File: config.mk
export PLATFORM = asap7
export DESIGN_NAME = guess_scorer_flat
export DESIGN_NICKNAME = d
export VERILOG_FILES = /design/src/rtl/mastermind_pkg.sv /design/src/rtl/guess_scorer_if.sv /design/src/rtl/blink_timer.sv /design/src/rtl/guess_scorer.sv /design/src/flat_wrapper.sv
export SDC_FILE = /design/constraint.sdc
export NUM_CORES = 1
export LEC_CHECK = 0
export BUFFER_PORTS_ARGS = -buffer_cell BUFx4_ASAP7_75t_R
export CAP_MARGIN = 30
export CORE_AREA = 1 1 15.9 16.1
export CORNER = WC
export CTS_BUF_LIST = BUFx4_ASAP7_75t_R
export CTS_CLUSTER_DIAMETER = 50
export DETAILED_ROUTE_END_ITERATION = 12
export DIE_AREA = 0 0 16.9 17.1
export GPL_TIMING_DRIVEN = 0
export SYNTH_ARGS = -nofsm -noshare
export SYNTH_HDL_FRONTEND = slang
export SYNTH_SLANG_ARGS = --single-unit
export TNS_END_PERCENT = 30
File: constraint.sdc
# times in ps, capacitances in fF
create_clock -name clk -period 1280 [get_ports clk]
set_clock_uncertainty 20 [all_clocks]
set_input_delay 64 -clock clk [delete_from_list [all_inputs] [get_ports clk]]
set_output_delay 64 -clock clk [all_outputs]
set_load 5 [all_outputs]
File: src/rtl/mastermind_pkg.sv
// mastermind_pkg: scorer state encoding and per-position feedback codes
package mastermind_pkg;
  typedef enum logic [1:0] {IDLE, EXACT, PARTIAL, DONE} state_t;
  localparam logic [1:0] FB_NONE    = 2'b00;
  localparam logic [1:0] FB_PARTIAL = 2'b01;
  localparam logic [1:0] FB_EXACT   = 2'b11;
endpackage

File: src/rtl/guess_scorer_if.sv
// guess_scorer_if: operand, control and result bundle between a game controller and the scorer
interface guess_scorer_if #(parameter int N_POS = 4, parameter int SYM_W = 3);
  localparam int CW = $clog2(N_POS + 1);
  logic                   start;
  logic [N_POS*SYM_W-1:0] guess_val;
  logic [N_POS*SYM_W-1:0] secret_val;
  logic                   mode;
  logic                   game_over;
  logic [2*N_POS-1:0]     leds;
  logic                   busy;
  logic                   done;
  logic [CW-1:0]          exact_cnt;
  logic [CW-1:0]          partial_cnt;
  logic                   win;
  modport master (output start, guess_val, secret_val, mode, game_over,
                  input leds, busy, done, exact_cnt, partial_cnt, win);
  modport slave  (input start, guess_val, secret_val, mode, game_over,
                  output leds, busy, done, exact_cnt, partial_cnt, win);
endinterface

File: src/rtl/blink_timer.sv
// blink_timer: free-running blink phase while enabled, parked on the lit phase otherwise
module blink_timer #(parameter int BLINK_DIV = 4) (
  input  logic clk,
  input  logic reset,
  input  logic enable,
  output logic blink_state
);
  localparam int TW = $clog2(BLINK_DIV + 1);
  logic [TW-1:0] timer;
  always_ff @(posedge clk or posedge reset)
    if (reset) begin
      timer       <= '0;
      blink_state <= 1'b0;
    end else if (!enable) begin
      timer       <= '0;
      blink_state <= 1'b1;
    end else if (timer == TW'(BLINK_DIV)) begin
      timer       <= '0;
      blink_state <= ~blink_state;
    end else begin
      timer <= timer + 1'b1;
    end
endmodule

File: src/rtl/guess_scorer.sv
// guess_scorer: sequential Mastermind scoring (exact pass, then one partial lookup per cycle) with LED display
module guess_scorer import mastermind_pkg::*; #(
  parameter int N_POS     = 4,
  parameter int SYM_W     = 3,
  parameter int BLINK_DIV = 4
) (
  input logic           clk,
  input logic           reset,
  guess_scorer_if.slave bus
);
  localparam int CW = $clog2(N_POS + 1);
  localparam int IW = $clog2(N_POS);
  state_t                 state, nxt;
  logic [N_POS*SYM_W-1:0] g_q, s_q;
  logic                   mode_q, res_mode, load, hit, blink;
  logic [N_POS-1:0]       ex, ex_c, pa, used;
  logic [IW-1:0]          idx, hj;
  logic [2*N_POS-1:0]     fb, fb_c, summ;
  always_ff @(posedge clk or posedge reset)
    if (reset) state <= IDLE;
    else       state <= nxt;
  always_comb
    nxt = state == IDLE    ? (bus.start ? EXACT : IDLE) :
          state == EXACT   ? PARTIAL :
          state == PARTIAL ? (idx == '0 ? DONE : PARTIAL) : IDLE;
  always_comb begin
    bus.busy = state != IDLE;
    load     = state == DONE;
  end
  always_comb begin
    ex_c = '0;
    for (int i = 0; i < N_POS; i++)
      ex_c[i] = g_q[i*SYM_W +: SYM_W] == s_q[i*SYM_W +: SYM_W];
  end
  // ascending scan so the last hit is the highest unused matching secret index
  always_comb begin
    hit = 1'b0;
    hj  = '0;
    for (int j = 0; j < N_POS; j++)
      if (!used[j] && s_q[j*SYM_W +: SYM_W] == g_q[idx*SYM_W +: SYM_W]) begin
        hit = 1'b1;
        hj  = IW'(j);
      end
  end
  always_ff @(posedge clk or posedge reset)
    if (reset) begin
      g_q    <= '0;
      s_q    <= '0;
      mode_q <= 1'b0;
      ex     <= '0;
      pa     <= '0;
      used   <= '0;
      idx    <= '0;
    end else if (state == IDLE && bus.start) begin
      g_q    <= bus.guess_val;
      s_q    <= bus.secret_val;
      mode_q <= bus.mode;
    end else if (state == EXACT) begin
      ex   <= ex_c;
      used <= ex_c;
      pa   <= '0;
      idx  <= IW'(N_POS - 1);
    end else if (state == PARTIAL) begin
      if (!ex[idx] && hit) begin
        pa[idx]  <= 1'b1;
        used[hj] <= 1'b1;
      end
      idx <= idx - 1'b1;
    end
  always_comb begin
    fb_c = '0;
    for (int i = 0; i < N_POS; i++)
      fb_c[2*i +: 2] = ex[i] ? FB_EXACT : pa[i] ? FB_PARTIAL : FB_NONE;
  end
  always_ff @(posedge clk or posedge reset)
    if (reset) begin
      fb              <= '0;
      res_mode        <= 1'b0;
      bus.done        <= 1'b0;
      bus.exact_cnt   <= '0;
      bus.partial_cnt <= '0;
      bus.win         <= 1'b0;
    end else begin
      bus.done <= load;
      if (load) begin
        fb              <= fb_c;
        res_mode        <= mode_q;
        bus.exact_cnt   <= CW'($countones(ex));
        bus.partial_cnt <= CW'($countones(pa));
        bus.win         <= &ex;
      end
    end
  blink_timer #(.BLINK_DIV(BLINK_DIV)) u_blink (
    .clk         (clk),
    .reset       (reset),
    .enable      (bus.game_over),
    .blink_state (blink)
  );
  always_comb begin
    summ = '0;
    for (int i = 0; i < N_POS; i++) begin
      summ[i]         = CW'(i) < bus.partial_cnt;
      summ[N_POS + i] = CW'(i) < bus.exact_cnt;
    end
    bus.leds = bus.game_over ? {2*N_POS{blink}} : res_mode ? summ : fb;
  end
endmodule

File: src/flat_wrapper.sv
// flat-port wrapper written by rule: the top's interface ports become plain ports
module guess_scorer_flat import mastermind_pkg::*;
#(
  parameter int N_POS     = 4,
  parameter int SYM_W     = 3,
  parameter int BLINK_DIV = 4
)
  (clk, reset, bus_start, bus_guess_val, bus_secret_val, bus_mode, bus_game_over, bus_leds, bus_busy, bus_done, bus_exact_cnt, bus_partial_cnt, bus_win);
  guess_scorer_if #(.N_POS(N_POS), .SYM_W(SYM_W)) bus_i ();
  input logic clk;
  input logic reset;
  input wire logic [$bits(bus_i.start)-1:0] bus_start;
  input wire logic [$bits(bus_i.guess_val)-1:0] bus_guess_val;
  input wire logic [$bits(bus_i.secret_val)-1:0] bus_secret_val;
  input wire logic [$bits(bus_i.mode)-1:0] bus_mode;
  input wire logic [$bits(bus_i.game_over)-1:0] bus_game_over;
  output wire logic [$bits(bus_i.leds)-1:0] bus_leds;
  output wire logic [$bits(bus_i.busy)-1:0] bus_busy;
  output wire logic [$bits(bus_i.done)-1:0] bus_done;
  output wire logic [$bits(bus_i.exact_cnt)-1:0] bus_exact_cnt;
  output wire logic [$bits(bus_i.partial_cnt)-1:0] bus_partial_cnt;
  output wire logic [$bits(bus_i.win)-1:0] bus_win;
  assign bus_i.start = bus_start;
  assign bus_i.guess_val = bus_guess_val;
  assign bus_i.secret_val = bus_secret_val;
  assign bus_i.mode = bus_mode;
  assign bus_i.game_over = bus_game_over;
  assign bus_leds = bus_i.leds;
  assign bus_busy = bus_i.busy;
  assign bus_done = bus_i.done;
  assign bus_exact_cnt = bus_i.exact_cnt;
  assign bus_partial_cnt = bus_i.partial_cnt;
  assign bus_win = bus_i.win;
  guess_scorer #(.N_POS(N_POS), .SYM_W(SYM_W), .BLINK_DIV(BLINK_DIV)) u_core (.clk(clk), .reset(reset), .bus(bus_i));
endmodule
==> flow_summary.ini, run 1 <==
[clock_network]
cts_tree = done
post_cts_resize_count = 0
cts.path.max_buffers = 2
htree_levels = 3
numCtsBuffers = 9
clk_pin_slew_ps = 34
clock-sinks = 61
root_buffer = BUFx4
clk_latency_ps = 90

[placed_design]
gp_congestion = 0.550
dp_hpwl_um = 789
portBuffers = 45
dpl_cell_area_um2 = 65.2

[final_layout]
stdcell_area_um2 = 68.6
nNetsFinal = 536
fillers = 994
num_antenna_cells = 0
syn_to_final_growth_pct = 26.7
drive_above_1_share = 0.441
final_util = 0.311

[sta]
rsz0062_at_grt = false
setup_viol = 0
fmax_mhz = 1710
hold_violations = 0
period_share = 0.458
min_period_ps = 586
tightest_slew_ps = 152
maxSlewHeadroom = 0.524
drv_slew = 0
holdWs_ps = 17.5
tns_ps = 0

[worst_setup_path]
critPathSlowestCell = DFFASRHQNx1
crit_type = reg -> reg
r2r-start = u_core.idx[0]
critPathMaxStageDelay_ps = 140
r2r_setup_slack_ps = 694
cpMostUsedCell = BUFx6f
r2r_end = u_core.used[2]
crit_chain = INVx3 -> BUFx6f -> AOI211x1 -> OR3x1 -> AOI22x1 -> AO22x2 -> OA31x2 -> OA211x2 -> BUFx6f
arrival_ps = 628
crit_fanout = 10
cp.buffers_inverters = 3
start_kind = flop
cp-end-kind = flop
required_ps = 1321
rr_worst_depth = 9
cp_top_family = compound AO/OA/AOI/OAI gates

[worst_hold_path]
whs_endpoint = u_core.state[0]
hp-class = in -> reg
holdPathStages = 3
hp-start = bus_start

[synthesis]
dominantRegCellSynth = DFFASRHQNx1
ys_types = 37
synth-seq-cells = 61
postSynthAreaPerCell_um2 = 0.150
syn_inst = 362
synthArstFlopShare = 1.00
netlist_area_um2 = 54.1
ys_warn_count = 1
seq_area_frac_synth = 0.427

[floorplanning]
dieArea_um2 = 289
dieHeight_um = 17.1
fp.dieW_um = 16.9
initial_utilization = 0.245
io_pins = 46
rows = 55
core_area_um2 = 221

[run]
max-cap-violations = 0

[route]
wl_m4_um = 79
drt-total-wl_um = 990
drt_iter0_drc = 47
ant_nets = 0
wl_m3_um = 476
first_pass_iters = 3
wl_m2_um = 420
via_count = 3618
wl_per_cell_um = 1.59
via_per_inst = 5.82
drc_errors = 0

[power_and_ir_drop]
p_switching_mw = 0.117
pwr-share-comb = 0.593
p_sw_frac = 0.392
intPower_mw = 0.180
total_power_mw = 0.298
p_leak_nw = 674
clkPwrFrac = 0.096
power_density_nw_per_um2 = 4340
power_frac_seq = 0.312
ir_drop_uv = 996

[outcome]
status = finished clean

[global_route]
grt_use_total = 0.0441
grt_pass1_wl_um = 1680
grt_max_degree = 24
grt_overflow_total = 0
grt_pass1_vias = 3432
==> worst reg2reg max path, stage delays in order, from the launching register on <==
cell	delay, ps
DFFASRHQNx1	140
INVx3	37
BUFx6f	41
AOI211x1	37
OR3x1	57
AOI22x1	41
AO22x2	49
OA31x2	61
OA211x2	50
BUFx6f	23
==> power groups by stage <==
stage / logic, mW / registers, mW / clock network (mW)
2_1_floorplan: 0.155 / 0.0901 / 0
3_3_place_gp: 0.174 / 0.0941 / 0
3_5_place_dp: 0.176 / 0.0941 / 0
4_1_cts: 0.177 / 0.0930 / 0.0290
5_1_grt: 0.186 / 0.0946 / 0.0304
6_report: 0.176 / 0.0928 / 0.0285
==> per-stage QoR <==
step           cells  setup slack (ps)
4_1_cts          621               696
3_5_place_dp     579               706
6_report         622               694
5_1_grt          622               676
2_1_floorplan    422               741
3_3_place_gp     577               709
==> area by class of cell <==
type                            count  area [µm²]  area share
Inverter                           29        1.34      0.0196
Timing Repair Buffer               74        7.14       0.104
Buffer                             29        2.52      0.0368
Sequential cell                    61        23.1       0.337
Tie cell                           61        2.67      0.0389
Multi-Input combinational cell    242        27.1       0.396
Clock inverter                      7       0.525     0.00765
Clock buffer                        9       0.919      0.0134
Tap cell                          110        3.21      0.0468
==> cell usage in the layout (no fill, tap or decap), types with 19 or more instances in the layout <==
cell type and instances:
BUFx4 54, NAND2x1 50, XOR2x2 21, INVx1 26
AO21x1 23, OA21x2 33, TIEHIx1 61, DFFASRHQNx1 61
BUFx2 48, AND2x2 19
==> cells by family after synthesis <==
group	synth area share
XOR/XNOR	0.0865
AND/OR/NAND/NOR	0.178
AO/OA/AOI/OAI	0.232
flip-flops	0.427
adder cells (fa/ha/maj)	0.00485
other	0.000808
buffers and inverters	0.0708
==> per-layer routing <==
layer,up-vias,track usage,part of all wire
M1,1438,-,-
M2,2013,0.105,0.42
M6,0,0,0
M5,0,0.00758,0.014
M7,-,0,0
M4,16,0.0188,0.080
M3,151,0.0847,0.48
==> state kept, by name, indices dropped and copies added (netlist names), 2 cells and up <==
name	flops
u_core.bus.exact_cnt	2
u_core.bus.partial_cnt	3
u_core.ex	4
u_core.fb	8
u_core.g_q	12
u_core.idx	2
u_core.pa	4
u_core.s_q	12
u_core.state	2
u_core.u_blink.timer	3
u_core.used	4
==> worst max path at each step <==
stage / cells past startpoint / start / to
finish: 9 / u_core.idx[0] / u_core.used[2]
detailed placement: 9 / u_core.idx[0] / u_core.used[3]
global route: 9 / u_core.idx[0] / u_core.used[1]
CTS: 9 / u_core.idx[0] / u_core.used[2]
global placement: 9 / u_core.idx[0] / u_core.used[3]
floorplan: 9 / u_core.idx[0] / u_core.used[1]
==> what timing repair did <==
item	in CTS	in global routing
setup buffers	0	0
hold buffers	26	1
hold endpoints to repair	43	2
endpoints found under the setup margin	0	0
==> synthesized netlist by cell type (4+ instances only) <==
library cell  instances  area share
INVx1                27       0.022
OR4x1                 6       0.011
AND4x1                4      0.0075
AO32x1                4      0.0086
DFFASRHQNx1          61        0.43
BUFx2                21       0.028
AO211x2               6       0.026
OAI21x1              11       0.024
XNOR2x2               6       0.018
BUFx6f                5       0.013
AND3x1               10       0.016
AND2x2               19       0.031
OA211x2               7       0.015
OA21x2               33       0.062
AOI21x1               9       0.019
AO21x1               23       0.037
XOR2x2               21       0.062
OR3x1                 5      0.0081
AOI211x1              4       0.013
NAND2x1              50       0.081
Note: power is estimated with default switching activity, not from simulation.
==> inputs of run 2 (changes only) <==
--- a/config.mk
+++ b/config.mk
@@ -5,14 +5,15 @@
 export SDC_FILE = /design/constraint.sdc
 export NUM_CORES = 1
 export LEC_CHECK = 0
+export ABC_AREA = 1
 export BUFFER_PORTS_ARGS = -buffer_cell BUFx4_ASAP7_75t_R
 export CAP_MARGIN = 30
-export CORE_AREA = 1 1 15.9 16.1
+export CORE_AREA = 1 1 16 16.2
 export CORNER = WC
 export CTS_BUF_LIST = BUFx4_ASAP7_75t_R
 export CTS_CLUSTER_DIAMETER = 50
 export DETAILED_ROUTE_END_ITERATION = 12
-export DIE_AREA = 0 0 16.9 17.1
+export DIE_AREA = 0 0 17 17.2
 export GPL_TIMING_DRIVEN = 0
 export SYNTH_ARGS = -nofsm -noshare
 export SYNTH_HDL_FRONTEND = slang
==> constraint.sdc (replaced) <==
# times in ps, capacitances in fF
create_clock -name clk -period 610 [get_ports clk]
set_clock_uncertainty 20 [all_clocks]
set_input_delay 30.5 -clock clk [delete_from_list [all_inputs] [get_ports clk]]
set_output_delay 30.5 -clock clk [all_outputs]
set_load 5 [all_outputs]
==> run 2 against run 1 <==
Net effect: clock power grew 110%; power up 110%; hold slack worse by 6.1 ps; design area up 3.6%; register-to-register slack lost 670 ps; global-route usage grew 0.18 points; critical path type unchanged; critical endpoint is now u_core.used[0]; highest routed layer unchanged.
==> flow_summary.ini, run 2 <==
[outcome]
status = finished clean

[worst_setup_path]
crit_chain = BUFx12f -> INVx5 -> NOR2x1 -> OAI21x1 -> NAND2x2 -> XOR2x2 -> NAND3x1 -> OAI21x1 -> OAI21x1 -> NAND2x2 -> INVx2 -> OAI21x1
r2r-start = u_core.idx[0]
r2r_end = u_core.used[0]
arrival_ps = 629
critPathSlowestCell = DFFASRHQNx1
start_kind = flop
cp-end-kind = flop
critPathMaxStageDelay_ps = 109
cpMostUsedCell = OAI21x1
rr_worst_depth = 12
required_ps = 651
crit_type = reg -> reg
r2r_setup_slack_ps = 21
cp_top_family = compound AO/OA/AOI/OAI gates
cp.buffers_inverters = 3
crit_fanout = 9

[sta]
rsz0062_at_grt = false
holdWs_ps = 11.3
fmax_mhz = 1700
min_period_ps = 589
drv_slew = 0
period_share = 0.965
maxSlewHeadroom = 0.556
worst_slack_ps = 21.2
setup_viol = 0
hold_violations = 0
tns_ps = 0
tightest_slew_ps = 142

[synthesis]
synth_most_common_cell = DFFASRHQNx1
ys_top_cells_by_area = DFFASRHQNx1 (42%), NOR2x1 (9.1%), AO21x1 (8.1%)
synth-seq-cells = 61
dominantRegCellSynth = DFFASRHQNx1
ys_warn_count = 1
synth_top_area_frac = 0.422
postSynthAreaPerCell_um2 = 0.140
netlist_area_um2 = 54.8
seq_area_frac_synth = 0.422
synth_top_cells_by_count = DFFASRHQNx1 (61), NOR2x1 (57), AO21x1 (51), INVx1 (49), NAND2x1 (30)
syn_inst = 391
ys_types = 31
synth_top_area_cell = DFFASRHQNx1
synthArstFlopShare = 1.00

[final_layout]
syn_to_final_growth_pct = 29.5
final_common_cell = BUFx2
drive_above_1_share = 0.304
fillers = 1042
final_util = 0.314
num_antenna_cells = 0
nNetsFinal = 590
top_regs = u_core.g_q x12, u_core.s_q x12, u_core.fb x8
regArea_um2 = 23.1
multiInputGateArea_um2 = 27.7
final_cell_mix = BUFx2 (65), DFFASRHQNx1 (61), TIEHIx1 (61), NOR2x1 (57), BUFx4 (54)

[route]
drt-total-wl_um = 1050
first_pass_iters = 4
wl_per_cell_um = 1.55
drt_iter0_drc = 64
via_count = 3832
drc_errors = 0
via_per_inst = 5.65
ant_nets = 0

[power_and_ir_drop]
ir_drop_uv = 2570
power_density_nw_per_um2 = 9000
p_leak_nw = 667

[floorplanning]
io_pins = 46
fp.dieW_um = 17
dieArea_um2 = 292
dieHeight_um = 17.2
initial_utilization = 0.242
rows = 56
core_area_um2 = 226

[global_route]
grt_pass1_wl_um = 1740
grt_use_total = 0.0459
grt_pass1_vias = 3663
grt_max_degree = 23
grt_overflow_total = 0

[clock_network]
clk_pin_slew_ps = 31
post-cts-setup-buffers = 0
cts_tree = done
clk_latency_ps = 90
ctsHoldBuffers = 52
htree_levels = 3
post_cts_resize_count = 0
numCtsBuffers = 9
cts.path.max_buffers = 2
root_buffer = BUFx4
clock-sinks = 61

[worst_hold_path]
hp-class = in -> reg
holdPathStages = 4
whs_endpoint = u_core.g_q[6]
hp-start = bus_guess_val[6]

[placed_design]
pre_cts_ws_ps = 25.5
portBuffers = 44
gp_congestion = 0.559
dp_hpwl_um = 847

[run]
max-cap-violations = 0
## run 2: where the power goes
group | internal (mW) | switching [mW] | leakage [nW] | total [mW]
clock | 0.0254 | 0.0343 | 21.5 | 0.0597
sequential | 0.147 | 0.0522 | 139 | 0.199
combinational | 0.177 | 0.203 | 507 | 0.380
## run 2: cell type report
class,count,share of cell area
tie cells,61,0.0376
repair buffers,99,0.125
well taps,112,0.0460
multi-input cells,261,0.389
inverters,53,0.0349
plain buffers,15,0.0218
clock inverters,6,0.00534
flip-flops and latches,61,0.326
clock buffers,10,0.0144
## run 2: through the flow
| step | total power [mW] | instance area, µm² | cells |
|---|---|---|---|
| 6_report | 0.639 | 71.0 | 678 |
| 3_5_place_dp | 0.579 | 65.8 | 609 |
| 4_1_cts | 0.642 | 70.9 | 677 |
| 3_3_place_gp | 0.573 | 65.2 | 607 |
| 5_1_grt | 0.668 | 71.0 | 678 |
| 2_1_floorplan | 0.522 | 57.4 | 451 |
## run 2: worst register-to-register path, stage delays in order (launching register included)
cell         delay, ps
DFFASRHQNx1        109
BUFx12f             42
INVx5               23
NOR2x1              21
OAI21x1             44
NAND2x2             38
XOR2x2              60
NAND3x1             18
OAI21x1             36
OAI21x1             62
NAND2x2             39
INVx2               26
OAI21x1             23
## run 2: cell families (layout without fill, tap and decap cells)
logic type | after synthesis | in the layout | share of synthesized area
AOI/OAI and AO/OA | 116 | 116 | 0.224
xor gates and xnor gates | 20 | 20 | 0.0588
buffers and inverters | 68 | 183 | 0.0729
DFF | 61 | 61 | 0.422
other | 1 | 61 | 0.000798
and+or+nand+nor | 125 | 125 | 0.222
## run 2: worst max path at each step
stage	start	end	slack [ps]	cells past startpoint
after floorplan	u_core.idx[0]	u_core.used[0]	67	12
after global placement	u_core.idx[0]	u_core.used[0]	28	12
after detailed placement	u_core.idx[0]	u_core.used[0]	25	12
after CTS	u_core.idx[0]	u_core.used[0]	20	12
after global routing	u_core.idx[0]	u_core.used[0]	0.6	12
final	u_core.idx[0]	u_core.used[0]	21	12
## run 2: layer usage
layer | wire, µm | track usage
M2 | 446 | 0.105
M3 | 518 | 0.0910
M4 | 70 | 0.0185
M5 | 17 | 0.00976
M6 | 0 | 0
M7 | 0 | 0
